### config.mk
export PLATFORM = ihp-sg13g2
export DESIGN_NAME = regbus_arbiter_flat
export DESIGN_NICKNAME = d
export VERILOG_FILES = /design/src/rtl/regbus_arbiter_if.sv /design/src/rtl/regbus_arbiter.sv /design/src/flat_wrapper.sv
export SDC_FILE = /design/constraint.sdc
export NUM_CORES = 1
export LEC_CHECK = 0
export ABC_AREA = 1
export BUFFER_PORTS_ARGS = -buffer_cell sg13g2_buf_2
export CAP_MARGIN = 5
export CORE_MARGIN = 20
export CORE_UTILIZATION = 45
export CTS_CLUSTER_DIAMETER = 30
export CTS_CLUSTER_SIZE = 6
export DETAILED_ROUTE_END_ITERATION = 10
export PLACE_DENSITY_LB_ADDON = 0.08
export SKIP_CTS_REPAIR_TIMING = 1
export SYNTH_ARGS = -nofsm -noshare
export SYNTH_HDL_FRONTEND = slang
export SYNTH_SLANG_ARGS = --single-unit
### constraint.sdc
create_clock -name sys_clk -period 0.9 [get_ports sys_clk]
set_input_delay 0 -clock sys_clk [delete_from_list [all_inputs] [get_ports sys_clk]]
set_output_delay 0 -clock sys_clk [all_outputs]
set_load 0.01 [all_outputs]
### src/rtl/regbus_arbiter_if.sv
// Bus bundle for the two-master slot-register arbiter: both master request/ack
// channels, the single slave channel and the arbiter status/debug outputs.
interface regbus_arbiter_if #(
  parameter int ADDR_W = 8,
  parameter int DATA_W = 16
);
  logic              m0_req;
  logic              m0_we;
  logic [ADDR_W-1:0] m0_addr;
  logic [DATA_W-1:0] m0_wdata;
  logic              m0_lock;
  logic              m0_ack;
  logic [DATA_W-1:0] m0_rdata;

  logic              m1_req;
  logic              m1_we;
  logic [ADDR_W-1:0] m1_addr;
  logic [DATA_W-1:0] m1_wdata;
  logic              m1_lock;
  logic              m1_ack;
  logic [DATA_W-1:0] m1_rdata;

  logic              s_req;
  logic              s_we;
  logic [ADDR_W-1:0] s_addr;
  logic [DATA_W-1:0] s_wdata;
  logic              s_ack;
  logic [DATA_W-1:0] s_rdata;

  logic              owner;
  logic              busy;
  logic              timeout;
  logic [1:0]        fsm_state;

  // Handshake: mX_req is held (with we/addr/wdata/lock stable) until the
  // one-cycle mX_ack pulse, then dropped; s_req is a one-cycle strobe answered
  // by a one-cycle s_ack carrying s_rdata; only one slave access is outstanding.

  // Arbiter view: accepts master requests and slave responses.
  modport slave (
    input  m0_req, m0_we, m0_addr, m0_wdata, m0_lock,
    input  m1_req, m1_we, m1_addr, m1_wdata, m1_lock,
    input  s_ack, s_rdata,
    output m0_ack, m0_rdata, m1_ack, m1_rdata,
    output s_req, s_we, s_addr, s_wdata,
    output owner, busy, timeout, fsm_state
  );

  // Environment view: the two masters plus the register-bank slave.
  modport master (
    output m0_req, m0_we, m0_addr, m0_wdata, m0_lock,
    output m1_req, m1_we, m1_addr, m1_wdata, m1_lock,
    output s_ack, s_rdata,
    input  m0_ack, m0_rdata, m1_ack, m1_rdata,
    input  s_req, s_we, s_addr, s_wdata,
    input  owner, busy, timeout, fsm_state
  );
endinterface

### src/rtl/regbus_arbiter.sv
// Two-master round-robin arbiter serialising accesses to the slot register bank,
// with slave timeout. Define REGBUS_ARB_LOCK_EN to enable master bus locking.
module regbus_arbiter #(
  parameter int                ADDR_W   = 8,
  parameter int                DATA_W   = 16,
  parameter int                TIMEOUT  = 64,
  parameter logic [DATA_W-1:0] ERR_DATA = 16'hDEAD
) (
  input  logic           sys_clk,
  input  logic           sys_rst_n,
  regbus_arbiter_if.slave bus
);
  localparam int CNT_W = $clog2(TIMEOUT);
  localparam logic [CNT_W-1:0] CNT_LAST = CNT_W'(TIMEOUT - 1);

  typedef enum logic [1:0] {
    IDLE  = 2'd0,
    ISSUE = 2'd1,
    WAIT  = 2'd2,
    DONE  = 2'd3
  } state_t;

  state_t            state, next_state;
  logic              grant_valid, grant, capture, expire;
  logic              owner_q, last_grant_q, timeout_q, lock_q;
  logic              s_we_q;
  logic [ADDR_W-1:0] s_addr_q;
  logic [DATA_W-1:0] s_wdata_q, m0_rdata_q, m1_rdata_q, done_data;
  logic [CNT_W-1:0]  cnt_q;

  always_ff @(posedge sys_clk or negedge sys_rst_n) begin
    if (!sys_rst_n) state <= IDLE;
    else            state <= next_state;
  end

  always_comb begin
    next_state  = state;
    grant_valid = 1'b0;
    grant       = 1'b0;
    capture     = 1'b0;
    expire      = 1'b0;
    case (state)
      IDLE: begin
        if (lock_q) begin
          // A locked owner keeps the bus; the other master waits.
          grant       = owner_q;
          grant_valid = owner_q ? bus.m1_req : bus.m0_req;
        end else begin
          grant_valid = bus.m0_req | bus.m1_req;
          grant       = (bus.m0_req && bus.m1_req) ? ~last_grant_q : bus.m1_req;
        end
        if (grant_valid) next_state = ISSUE;
      end
      ISSUE: begin
        if (bus.s_ack) begin
          capture    = 1'b1;
          next_state = DONE;
        end else begin
          next_state = WAIT;
        end
      end
      WAIT: begin
        if (bus.s_ack) begin
          capture    = 1'b1;
          next_state = DONE;
        end else if (cnt_q == CNT_LAST) begin
          expire     = 1'b1;
          next_state = DONE;
        end
      end
      DONE:    next_state = IDLE;
      default: next_state = IDLE;
    endcase
  end

  assign done_data = capture ? bus.s_rdata : ERR_DATA;

  always_ff @(posedge sys_clk or negedge sys_rst_n) begin
    if (!sys_rst_n) begin
      owner_q      <= 1'b0;
      last_grant_q <= 1'b1;
      timeout_q    <= 1'b0;
      s_we_q       <= 1'b0;
      s_addr_q     <= '0;
      s_wdata_q    <= '0;
      m0_rdata_q   <= '0;
      m1_rdata_q   <= '0;
      cnt_q        <= '0;
    end else begin
      timeout_q <= expire;
      if (grant_valid) begin
        owner_q   <= grant;
        s_we_q    <= grant ? bus.m1_we    : bus.m0_we;
        s_addr_q  <= grant ? bus.m1_addr  : bus.m0_addr;
        s_wdata_q <= grant ? bus.m1_wdata : bus.m0_wdata;
      end
      // Counter saturates at its terminal value rather than wrapping.
      if (state == ISSUE)
        cnt_q <= '0;
      else if (state == WAIT && cnt_q != CNT_LAST)
        cnt_q <= cnt_q + CNT_W'(1);
      if (capture || expire) begin
        if (owner_q) m1_rdata_q <= done_data;
        else         m0_rdata_q <= done_data;
      end
      if (state == DONE) last_grant_q <= owner_q;
    end
  end

`ifdef REGBUS_ARB_LOCK_EN
  // Lock is sampled on entry to DONE; a forced completion always releases it.
  always_ff @(posedge sys_clk or negedge sys_rst_n) begin
    if (!sys_rst_n)
      lock_q <= 1'b0;
    else if (expire)
      lock_q <= 1'b0;
    else if (capture)
      lock_q <= owner_q ? bus.m1_lock : bus.m0_lock;
  end
`else
  logic unused_lock;
  assign lock_q      = 1'b0;
  assign unused_lock = bus.m0_lock ^ bus.m1_lock;
`endif

  assign bus.s_req     = (state == ISSUE);
  assign bus.s_we      = s_we_q;
  assign bus.s_addr    = s_addr_q;
  assign bus.s_wdata   = s_wdata_q;
  assign bus.m0_ack    = (state == DONE) && !owner_q;
  assign bus.m1_ack    = (state == DONE) &&  owner_q;
  assign bus.m0_rdata  = m0_rdata_q;
  assign bus.m1_rdata  = m1_rdata_q;
  assign bus.owner     = owner_q;
  assign bus.busy      = (state != IDLE);
  assign bus.timeout   = timeout_q;
  assign bus.fsm_state = state;
endmodule

### src/flat_wrapper.sv
// flat-port wrapper written by rule: the top's interface ports become plain ports
module regbus_arbiter_flat 
#(
  parameter int                ADDR_W   = 8,
  parameter int                DATA_W   = 16,
  parameter int                TIMEOUT  = 64,
  parameter logic [DATA_W-1:0] ERR_DATA = 16'hDEAD
)
  (sys_clk, sys_rst_n, bus_m0_req, bus_m0_we, bus_m0_addr, bus_m0_wdata, bus_m0_lock, bus_m1_req, bus_m1_we, bus_m1_addr, bus_m1_wdata, bus_m1_lock, bus_s_ack, bus_s_rdata, bus_m0_ack, bus_m0_rdata, bus_m1_ack, bus_m1_rdata, bus_s_req, bus_s_we, bus_s_addr, bus_s_wdata, bus_owner, bus_busy, bus_timeout, bus_fsm_state);
  regbus_arbiter_if #(.ADDR_W(ADDR_W), .DATA_W(DATA_W)) bus_i ();
  input  logic sys_clk;
  input  logic sys_rst_n;
  input wire logic [$bits(bus_i.m0_req)-1:0] bus_m0_req;
  input wire logic [$bits(bus_i.m0_we)-1:0] bus_m0_we;
  input wire logic [$bits(bus_i.m0_addr)-1:0] bus_m0_addr;
  input wire logic [$bits(bus_i.m0_wdata)-1:0] bus_m0_wdata;
  input wire logic [$bits(bus_i.m0_lock)-1:0] bus_m0_lock;
  input wire logic [$bits(bus_i.m1_req)-1:0] bus_m1_req;
  input wire logic [$bits(bus_i.m1_we)-1:0] bus_m1_we;
  input wire logic [$bits(bus_i.m1_addr)-1:0] bus_m1_addr;
  input wire logic [$bits(bus_i.m1_wdata)-1:0] bus_m1_wdata;
  input wire logic [$bits(bus_i.m1_lock)-1:0] bus_m1_lock;
  input wire logic [$bits(bus_i.s_ack)-1:0] bus_s_ack;
  input wire logic [$bits(bus_i.s_rdata)-1:0] bus_s_rdata;
  output wire logic [$bits(bus_i.m0_ack)-1:0] bus_m0_ack;
  output wire logic [$bits(bus_i.m0_rdata)-1:0] bus_m0_rdata;
  output wire logic [$bits(bus_i.m1_ack)-1:0] bus_m1_ack;
  output wire logic [$bits(bus_i.m1_rdata)-1:0] bus_m1_rdata;
  output wire logic [$bits(bus_i.s_req)-1:0] bus_s_req;
  output wire logic [$bits(bus_i.s_we)-1:0] bus_s_we;
  output wire logic [$bits(bus_i.s_addr)-1:0] bus_s_addr;
  output wire logic [$bits(bus_i.s_wdata)-1:0] bus_s_wdata;
  output wire logic [$bits(bus_i.owner)-1:0] bus_owner;
  output wire logic [$bits(bus_i.busy)-1:0] bus_busy;
  output wire logic [$bits(bus_i.timeout)-1:0] bus_timeout;
  output wire logic [$bits(bus_i.fsm_state)-1:0] bus_fsm_state;
  assign bus_i.m0_req = bus_m0_req;
  assign bus_i.m0_we = bus_m0_we;
  assign bus_i.m0_addr = bus_m0_addr;
  assign bus_i.m0_wdata = bus_m0_wdata;
  assign bus_i.m0_lock = bus_m0_lock;
  assign bus_i.m1_req = bus_m1_req;
  assign bus_i.m1_we = bus_m1_we;
  assign bus_i.m1_addr = bus_m1_addr;
  assign bus_i.m1_wdata = bus_m1_wdata;
  assign bus_i.m1_lock = bus_m1_lock;
  assign bus_i.s_ack = bus_s_ack;
  assign bus_i.s_rdata = bus_s_rdata;
  assign bus_m0_ack = bus_i.m0_ack;
  assign bus_m0_rdata = bus_i.m0_rdata;
  assign bus_m1_ack = bus_i.m1_ack;
  assign bus_m1_rdata = bus_i.m1_rdata;
  assign bus_s_req = bus_i.s_req;
  assign bus_s_we = bus_i.s_we;
  assign bus_s_addr = bus_i.s_addr;
  assign bus_s_wdata = bus_i.s_wdata;
  assign bus_owner = bus_i.owner;
  assign bus_busy = bus_i.busy;
  assign bus_timeout = bus_i.timeout;
  assign bus_fsm_state = bus_i.fsm_state;
  regbus_arbiter #(.ADDR_W(ADDR_W), .DATA_W(DATA_W), .TIMEOUT(TIMEOUT), .ERR_DATA(ERR_DATA)) u_core (.sys_clk(sys_clk), .sys_rst_n(sys_rst_n), .bus(bus_i));
endmodule
==> results by group, run 1 <==
Clock tree
  – Clock sinks: 68
  – Reg clk slew, reported paths: 0.04 ns
  – Later-pin clock latency in the skew report: 0.33 ns
  – Root Buffer: buf_4
  – CTS buffer count: 17
  – Clk buf depth: 2
  – CTS H-tree depth: 4
  – CTS tree: done

STA
  – Max-fanout violation count: 1
  – Peak Freq: 925 MHz
  – RSZ-0062 raised after global routing: true
  – Final Max Tran Viols: 0
  – Slew headroom: 0.921
  – Final setup margin: -0.181 ns
  – Period utilisation layout: 1.20
  – Max Clock Skew: 0.00762 ns
  – Final setup viols: 67
  – Tmin final: 1.08 ns
  – Final Hold Viols: 0
  – Worst Tran Pin Value: 0.198 ns
  – Setup tns final: -7.10 ns

Logic synthesis
  – Synth Cell Area: 5640 um^2
  – Syn_area_per_cell: 16.0 um^2
  – Register area share after synthesis: 0.590
  – Most used DFF post-synth: dfrbpq_1
  – Synth unique cells: 20
  – Count leader, synth: nand2_1
  – Top-area cell type share of the netlist area: 0.590
  – Syn_nets: 426
  – Cell taking the most area after synthesis: dfrbpq_1
  – Syn Inst Count: 353
  – Synthesis-stage register bit count: 68
  – YS warnings: 1
  – Ranking of synthesized cells by area: dfrbpq_1, nand2_1, o21ai_1
  – Most common library cells after synthesis: nand2_1, dfrbpq_1, o21ai_1

Detailed routing
  – Vias post-DR: 3672
  – Metal2 WL: 9.91 mm
  – Avg WL per Cell: 28.0 um
  – DR iter-0 viols: 263
  – Total wire length: 18.4 mm
  – Final ANT Viol Nets: 0
  – Metal4 routed WL: 1.08 mm
  – First drt pass iteration count: 6
  – Remaining DRCs: 0
  – WL Metal3: 7.41 mm
  – Routed vias/inst: 5.59

Critical path
  – Most used cell, CP: o21ai_1
  – FF-to-FF End: u_core.bus.s_addr[3]$_DFFE_PN0P_
  – CP Launch Point: u_core.bus.fsm_state[0]$_DFFE_PN0P_
  – Critical path cell sequence: buf_1, nor2_2, o21ai_1, inv_2, buf_1, o21ai_1, o21ai_1
  – Critical path's slowest cell: dfrbpq_2
  – Endpoint class of the critical path: flop
  – FF-to-FF setup slack: -0.18 ns
  – Reg2reg start: u_core.bus.fsm_state[0]$_DFFE_PN0P_
  – Worst endpoint data arrival time: 1.27 ns
  – CP max FO: 5
  – Setup crit end: u_core.bus.s_addr[3]$_DFFE_PN0P_
  – WP data required: 1.09 ns
  – Worst path max stage delay: 0.21 ns
  – Critical path launch point type: flop
  – R2R cell count: 7
  – Worst Setup Path Type: reg -> reg

Floorplanning
  – Die width: 152 um
  – Die H: 152 um
  – Core area: 11800 um^2
  – Top-Level Pins: 138
  – Tapcells: 0
  – Row count: 28
  – Starting Density: 0.479
  – Die ar.: 23100 um^2

Pwr
  – VDD IR max: 27.7 mV
  – Pwr per Cell Area: 1510 nW/um^2
  – Switching pwr: 4.33 mW
  – Comb pwr share: 0.391
  – Clk pwr share: 0.156
  – Seq pwr share: 0.453
  – Total power draw: 14.6 mW
  – Switching Fraction: 0.296
  – Pleak: 237 nW
  – Power Internal: 10.3 mW

GRT
  – First-pass GRT wire length: 21.9 mm
  – Largest net degree at the start of global routing: 17
  – Congestion Overflow GR: 0
  – GR Util All Layers: 0.0846
  – Initial antenna violation count: 0
  – Number of global-route vias before repair: 3273

Place
  – Placed insts: 540
  – I/O Buffers: 135
  – Setup WS pre-CTS: -0.125 ns
  – Dpl hpwl: 11.5 mm
  – GP Congestion: 0.598

Outcome
  – Outcome: complete, but fails checks
  – Failing checks: max-fanout violations, negative setup slack

Worst hold path
  – Hold WC Path Type: in -> reg
  – Worst Hold Depth: 3

Final layout
  – Nets: 720
  – Layout Area Growth over Synthesis: 71.3%
  – Non-Filler Instances: 657
  – Layout cell share with drive strength beyond 1: 0.403
  – Antenna cell count: 0

Job
  – Maximum Capacitance Violations: 0
-- flip-flops by register name, indices dropped and copies added (netlist names) --
name	count
u_core.bus.s_addr	8
u_core.last_grant_q	1
u_core.bus.s_wdata	16
u_core.bus.fsm_state	2
u_core.bus.timeout	1
u_core.bus.owner	1
u_core.bus.m1_rdata	16
u_core.bus.s_we	1
u_core.cnt_q	6
u_core.bus.m0_rdata	16
-- cells in the final DEF, fill, tap and decap left out --
| master | n |
|---|---|
| dlygate4sd3_1 | 70 |
| nor2_2 | 10 |
| nand2b_1 | 11 |
| buf_4 | 5 |
| buf_1 | 47 |
| a22oi_1 | 7 |
| nand2_2 | 44 |
| nor2_1 | 22 |
| o21ai_1 | 42 |
| nand3_1 | 34 |
| xor2_1 | 1 |
| dfrbpq_1 | 65 |
| a21oi_2 | 7 |
| nor2b_2 | 2 |
| inv_4 | 1 |
| buf_2 | 147 |
| inv_2 | 5 |
| buf_16 | 1 |
| nor3_1 | 2 |
| a21oi_1 | 5 |
| nand2_1 | 57 |
| dfrbpq_2 | 3 |
| buf_8 | 40 |
| inv_1 | 27 |
| nand4_1 | 2 |
-- worst max-delay path: cells and delay by family (launching register included) --
| family | cells | cell delay (ns) |
|---|---|---|
| flip-flops | 1 | 0.21 |
| AND/OR/NAND/NOR | 1 | 0.08 |
| buffers and inverters | 3 | 0.30 |
| AO/OA/AOI/OAI | 3 | 0.35 |
-- layer usage --
metal / part of all wire / GRT usage
Metal4: 0.059 / 0.00138
Metal3: 0.40 / 0.135
Metal2: 0.54 / 0.211
Metal5: 0 / 0
-- cells by family after synthesis --
logic type             after synthesis  share of synthesized area
AO/OA/AOI/OAI                       61                      0.100
XOR/XNOR                             1                    0.00257
buffers and inverters               39                     0.0486
flip-flops                          68                      0.590
AND/OR/NAND/NOR                    184                      0.258
-- per-stage QoR --
stage	util	cell area, um^2	hold WS, ns
2_1_floorplan	-	5660	0.0559
3_3_place_gp	0.635	7490	0.153
3_5_place_dp	0.635	7490	0.157
4_1_cts	0.674	7940	-0.188
5_1_grt	0.820	9660	0.201
6_report	0.820	9660	0.191
-- layout make-up --
type,instances,area [um^2]
clock buffer,17,392
sequential,68,3340
multi-input combinational,246,2250
fill,433,2120
timing repair buffer,293,3490
clock inverter,12,65.3
inverter,21,129
-- power by group through the flow --
| stage | clock, mW | combinational [mW] | sequential, mW |
|---|---|---|---|
| 2_1_floorplan | 0 | 1.83 | 6.75 |
| 3_3_place_gp | 0 | 4.42 | 6.53 |
| 3_5_place_dp | 0 | 4.53 | 6.55 |
| 4_1_cts | 2.28 | 4.53 | 6.54 |
| 5_1_grt | 2.41 | 6.22 | 6.72 |
| 6_report | 2.28 | 5.72 | 6.62 |
-- worst min-delay path by stage --
| stage | start | to |
|---|---|---|
| after global placement | bus_s_ack | u_core.bus.timeout$_DFF_PN0_ |
| after global routing | bus_s_ack | u_core.bus.timeout$_DFF_PN0_ |
| after CTS | bus_s_ack | u_core.bus.timeout$_DFF_PN0_ |
| after detailed placement | bus_s_ack | u_core.bus.timeout$_DFF_PN0_ |
| after floorplan | bus_s_ack | u_core.bus.timeout$_DFF_PN0_ |
| final | bus_s_ack | u_core.bus.timeout$_DFF_PN0_ |
(Power assumes the default switching activity.)
==> run 2: changes to the inputs <==
==> constraint.sdc (replaced) <==
create_clock -name sys_clk -period 0.9 [get_ports sys_clk]
set_input_delay 0.135 -clock sys_clk [delete_from_list [all_inputs] [get_ports sys_clk]]
set_output_delay 0.135 -clock sys_clk [all_outputs]
set_load 0.01 [all_outputs]
==> results by group, run 2 (synthesized netlist as in run 1, its figures left out) <==
Outcome
  – Outcome: complete, but fails checks
  – Failing checks: max-fanout violations, negative setup slack

Final layout
  – Most common cell after layout, fill and taps aside: buf_2
  – Layout Area Growth over Synthesis: 53.6%
  – Non-Filler Instances: 599
  – Final Util: 0.735
  – Register Area: 3340 um^2
  – # fillers: 538
  – Final instance area: 8670 um^2
  – Nets: 662
  – Area of the multi-input gates: 2150 um^2
  – Antenna cell count: 0
  – Layout cell share with drive strength beyond 1: 0.399
  – Most frequent cells in the layout: buf_2, nand2_1, dfrbpq_1

Critical path
  – CP max FO: 5
  – FF-to-FF End: u_core.bus.m1_rdata[9]$_DFFE_PN0P_
  – Critical path launch point type: flop
  – Reg2reg start: u_core.bus.fsm_state[1]$_DFFE_PN0P_
  – Worst endpoint data arrival time: 0.91 ns
  – WP data required: 0.76 ns
  – R2R cell count: 8
  – Endpoint class of the critical path: output pin
  – FF-to-FF setup slack: -0.14 ns
  – Worst Setup Path Type: reg -> out
  – CP Launch Point: u_core.bus.fsm_state[0]$_DFFE_PN0P_

Floorplanning
  – Die H: 152 um
  – Core area: 11800 um^2
  – Die width: 152 um
  – Die ar.: 23100 um^2
  – Tapcells: 0
  – Top-Level Pins: 138
  – Row count: 28
  – Starting Density: 0.479

STA
  – Final setup margin: -0.140 ns
  – Period utilisation layout: 1.16
  – Peak Freq: 961 MHz
  – Max Clock Skew: 0.00475 ns
  – Slew headroom: 0.911
  – RSZ-0062 raised after global routing: true
  – Setup tns final: -5.44 ns
  – Worst Tran Pin Value: 0.223 ns
  – Final Max Tran Viols: 0
  – Final Hold Viols: 0
  – Max-fanout violation count: 1
  – Tmin final: 1.04 ns
  – Final setup viols: 64

Clock tree
  – Later-pin clock latency in the skew report: 0.34 ns
  – CTS tree: done
  – Clk buf depth: 2
  – CTS H-tree depth: 4
  – CTS buffer count: 17
  – Clock sinks: 68
  – Root Buffer: buf_4
  – Reg clk slew, reported paths: 0.03 ns

Detailed routing
  – Total wire length: 14.6 mm
  – Final ANT Viol Nets: 0
  – DR iter-0 viols: 120
  – Avg WL per Cell: 24.3 um
  – Vias post-DR: 3145
  – Remaining DRCs: 0
  – Routed vias/inst: 5.25
  – First drt pass iteration count: 4

Place
  – GP Congestion: 0.596
  – Post-place instance area: 7500 um^2
  – Placed insts: 541
  – Dpl hpwl: 11.0 mm
  – I/O Buffers: 135

Worst hold path
  – Worst Hold Depth: 3
  – Hold_sp: bus_s_ack
  – Hold WC Path Type: in -> reg
  – Hold Path End: u_core.bus.fsm_state[0]$_DFFE_PN0P_

Job
  – Maximum Capacitance Violations: 0

GRT
  – Largest net degree at the start of global routing: 17
  – Initial antenna violation count: 0
  – Number of global-route vias before repair: 3180
  – GR Util All Layers: 0.0807
  – Congestion Overflow GR: 0
  – First-pass GRT wire length: 20.7 mm

Pwr
  – Pwr per Cell Area: 1610 nW/um^2
  – Total power draw: 14.0 mW
  – VDD IR max: 20.5 mV
  – Pleak: 269 nW
-- run 2: cell types whose count changed in the layout (fill, tap and decap cells not counted), sizes merged --
cell	change
dlygate4sd3	-50
buf	-8
-- run 2: worst max-delay path by stage --
| stage | end |
|---|---|
| after global placement | u_core.bus.m0_rdata[0]$_DFFE_PN0P_ |
| after CTS | bus_s_req |
| after global routing | u_core.bus.m1_rdata[9]$_DFFE_PN0P_ |
| after detailed placement | u_core.bus.m0_rdata[3]$_DFFE_PN0P_ |
| after floorplan | u_core.bus.m0_rdata[5]$_DFFE_PN0P_ |
| final | bus_busy |
-- run 2: per-stage QoR --
step	setup WS [ns]	hold WS (ns)
detailed placement	-0.136	0.277
floorplan	-0.0701	0.191
global route	-0.241	0.000850
CTS	-0.222	-0.0657
finish	-0.140	0.00807
global placement	-0.101	0.274
-- run 2: power breakdown --
part           switching, mW  internal (mW)
sequential             0.509           6.07
combinational           2.55           2.59
clock                  0.860           1.38
-- run 2: routing by layer --
metal	GRT usage	vias up	wire length [um]
Metal5	0	-	18
Metal3	0.132	33	6250
Metal1	-	1696	-
Metal2	0.199	1411	8200
Metal4	0	5	104
-- run 2: cell type report --
cell class | count | share of cell area
Clock inverter | 12 | 0.00754
Sequential cell | 68 | 0.385
Multi-Input combinational cell | 246 | 0.248
Timing Repair Buffer | 235 | 0.299
Clock buffer | 17 | 0.0452
Inverter | 21 | 0.0149
-- run 2: critical path, cell delays in order, from the launching register on --
cell and delay, ns:
dfrbpq_2 0.21, buf_1 0.08, nor2_2 0.08, buf_2 0.10, inv_4 0.03, buf_8 0.07
==> run 3: changes to the inputs <==
==> constraint.sdc (replaced) <==
create_clock -name sys_clk -period 0.9 [get_ports sys_clk]
set_input_delay 0.09 -clock sys_clk [delete_from_list [all_inputs] [get_ports sys_clk]]
set_output_delay 0.09 -clock sys_clk [all_outputs]
set_load 0.01 [all_outputs]
==> results by group, run 3 (synthesized netlist as in run 1, its figures left out) <==
Clock tree
  – Later-pin clock latency in the skew report: 0.33 ns
  – CTS tree: done
  – CTS buffer count: 17
  – Clk buf depth: 2
  – Clock sinks: 68
  – Reg clk slew, reported paths: 0.03 ns
  – Root Buffer: buf_4
  – CTS H-tree depth: 4

Place
  – Setup WS pre-CTS: -0.143 ns
  – I/O Buffers: 135
  – Placed insts: 538
  – Dpl hpwl: 11.1 mm
  – GP Congestion: 0.590

Final layout
  – Layout cell share with drive strength beyond 1: 0.399
  – Antenna cell count: 0
  – Non-Filler Instances: 644
  – Most frequent cells in the layout: buf_2, nand2_1, dfrbpq_1
  – Layout Area Growth over Synthesis: 66.6%
  – Most common cell after layout, fill and taps aside: buf_2
  – Nets: 707

STA
  – Max Clock Skew: 0.00263 ns
  – Final setup viols: 67
  – Max-fanout violation count: 1
  – Tmin final: 1.05 ns
  – Worst Tran Pin Value: 0.230 ns
  – Final Max Tran Viols: 0
  – Final setup margin: -0.148 ns
  – WHS: 0.00884 ns
  – Final Hold Viols: 0
  – RSZ-0062 raised after global routing: true
  – Peak Freq: 955 MHz
  – Period utilisation layout: 1.16
  – Slew headroom: 0.908

Detailed routing
  – Metal4 routed WL: 1.04 mm
  – Avg WL per Cell: 26.5 um
  – WL Metal3: 6.79 mm
  – Remaining DRCs: 0
  – Final ANT Viol Nets: 0
  – Metal2 WL: 9.25 mm
  – Vias post-DR: 3593
  – First drt pass iteration count: 4
  – Routed vias/inst: 5.58
  – Total wire length: 17.1 mm
  – DR iter-0 viols: 254

Outcome
  – Outcome: complete, but fails checks
  – Failing checks: max-fanout violations, negative setup slack

Floorplanning
  – Row count: 28
  – Die ar.: 23100 um^2
  – Starting Density: 0.479
  – Die H: 152 um
  – Tapcells: 0
  – Top-Level Pins: 138
  – Core area: 11800 um^2
  – Die width: 152 um

Pwr
  – Switching Fraction: 0.289
  – Seq pwr share: 0.462
  – Pleak: 250 nW
  – Power Internal: 10.2 mW
  – Pwr per Cell Area: 1520 nW/um^2
  – Clk pwr share: 0.156
  – Switching pwr: 4.13 mW
  – Total power draw: 14.3 mW
  – VDD IR max: 19.2 mV
  – Comb pwr share: 0.382

Critical path
  – Worst endpoint data arrival time: 1.26 ns
  – Critical path launch point type: flop
  – WP data required: 1.11 ns
  – CP max FO: 8
  – Worst Setup Path Type: reg -> reg
  – Endpoint class of the critical path: flop

Job
  – Maximum Capacitance Violations: 0

GRT
  – Largest net degree at the start of global routing: 17
  – GR Util All Layers: 0.0812
  – Number of global-route vias before repair: 3169
  – Congestion Overflow GR: 0
  – First-pass GRT wire length: 20.9 mm
  – Initial antenna violation count: 0

Worst hold path
  – Hold WC Path Type: in -> reg
## run 3: through the flow
stage | cell area, um^2 | util | TNS [ns]
after floorplan | 5660 | - | -1.61
after global placement | 7400 | 0.628 | -4.41
after detailed placement | 7400 | 0.628 | -5.28
after CTS | 7860 | 0.667 | -6.71
after global routing | 9400 | 0.798 | -11.57
final | 9400 | 0.798 | -6.89
## run 3: critical path, cell delays in order (launching register included)
cell	delay [ns]
dfrbpq_2	0.21
inv_2	0.04
nor2_2	0.06
nand4_1	0.12
buf_2	0.11
nand2_2	0.09
nand2_2	0.11
buf_8	0.11
nand2_2	0.03
nand2_1	0.04
## run 3: path summary, 6_finish.rpt
| path | startpoint | end | slack (ns) | cells after the start |
|---|---|---|---|---|
| max reg2reg | u_core.bus.fsm_state[1]$_DFFE_PN0P_ | u_core.bus.m1_rdata[9]$_DFFE_PN0P_ | -0.15 | 9 |
| max | u_core.bus.fsm_state[1]$_DFFE_PN0P_ | u_core.bus.m1_rdata[9]$_DFFE_PN0P_ | -0.15 | 9 |
| min reg2reg | u_core.bus.m1_rdata[3]$_DFFE_PN0P_ | u_core.bus.m1_rdata[3]$_DFFE_PN0P_ | 0.29 | 2 |
| max in group asynchronous | sys_rst_n | u_core.bus.fsm_state[0]$_DFFE_PN0P_ | 0.20 | 4 |
| min in group asynchronous | sys_rst_n | u_core.bus.s_we$_DFFE_PN0P_ | 0.38 | 2 |
| min | bus_m0_wdata[8] | u_core.bus.s_wdata[8]$_DFFE_PN0P_ | 0.009 | 3 |
## run 3: final cells by class
type                       instances  area [um^2]
clock buffer                      17          392
clock inverter                    12         65.3
fill                             443         2390
inverter                          21          129
multi-input combinational        246         2240
sequential                        68         3340
timing repair buffer             280         3230
## run 3: metal layers
layer,vias up,global-route usage,share of wire
Metal5,-,0,0
Metal3,144,0.129,0.40
Metal1,1775,-,-
Metal2,1674,0.205,0.54
Metal4,0,0,0.061
## run 3: power by group through the flow
stage	registers (mW)	clock network [mW]	logic (mW)
after floorplan	6.75	0	1.83
after global placement	6.53	0	4.25
after detailed placement	6.55	0	4.33
after CTS	6.52	2.27	4.34
after global routing	6.71	2.39	5.96
final	6.61	2.23	5.47
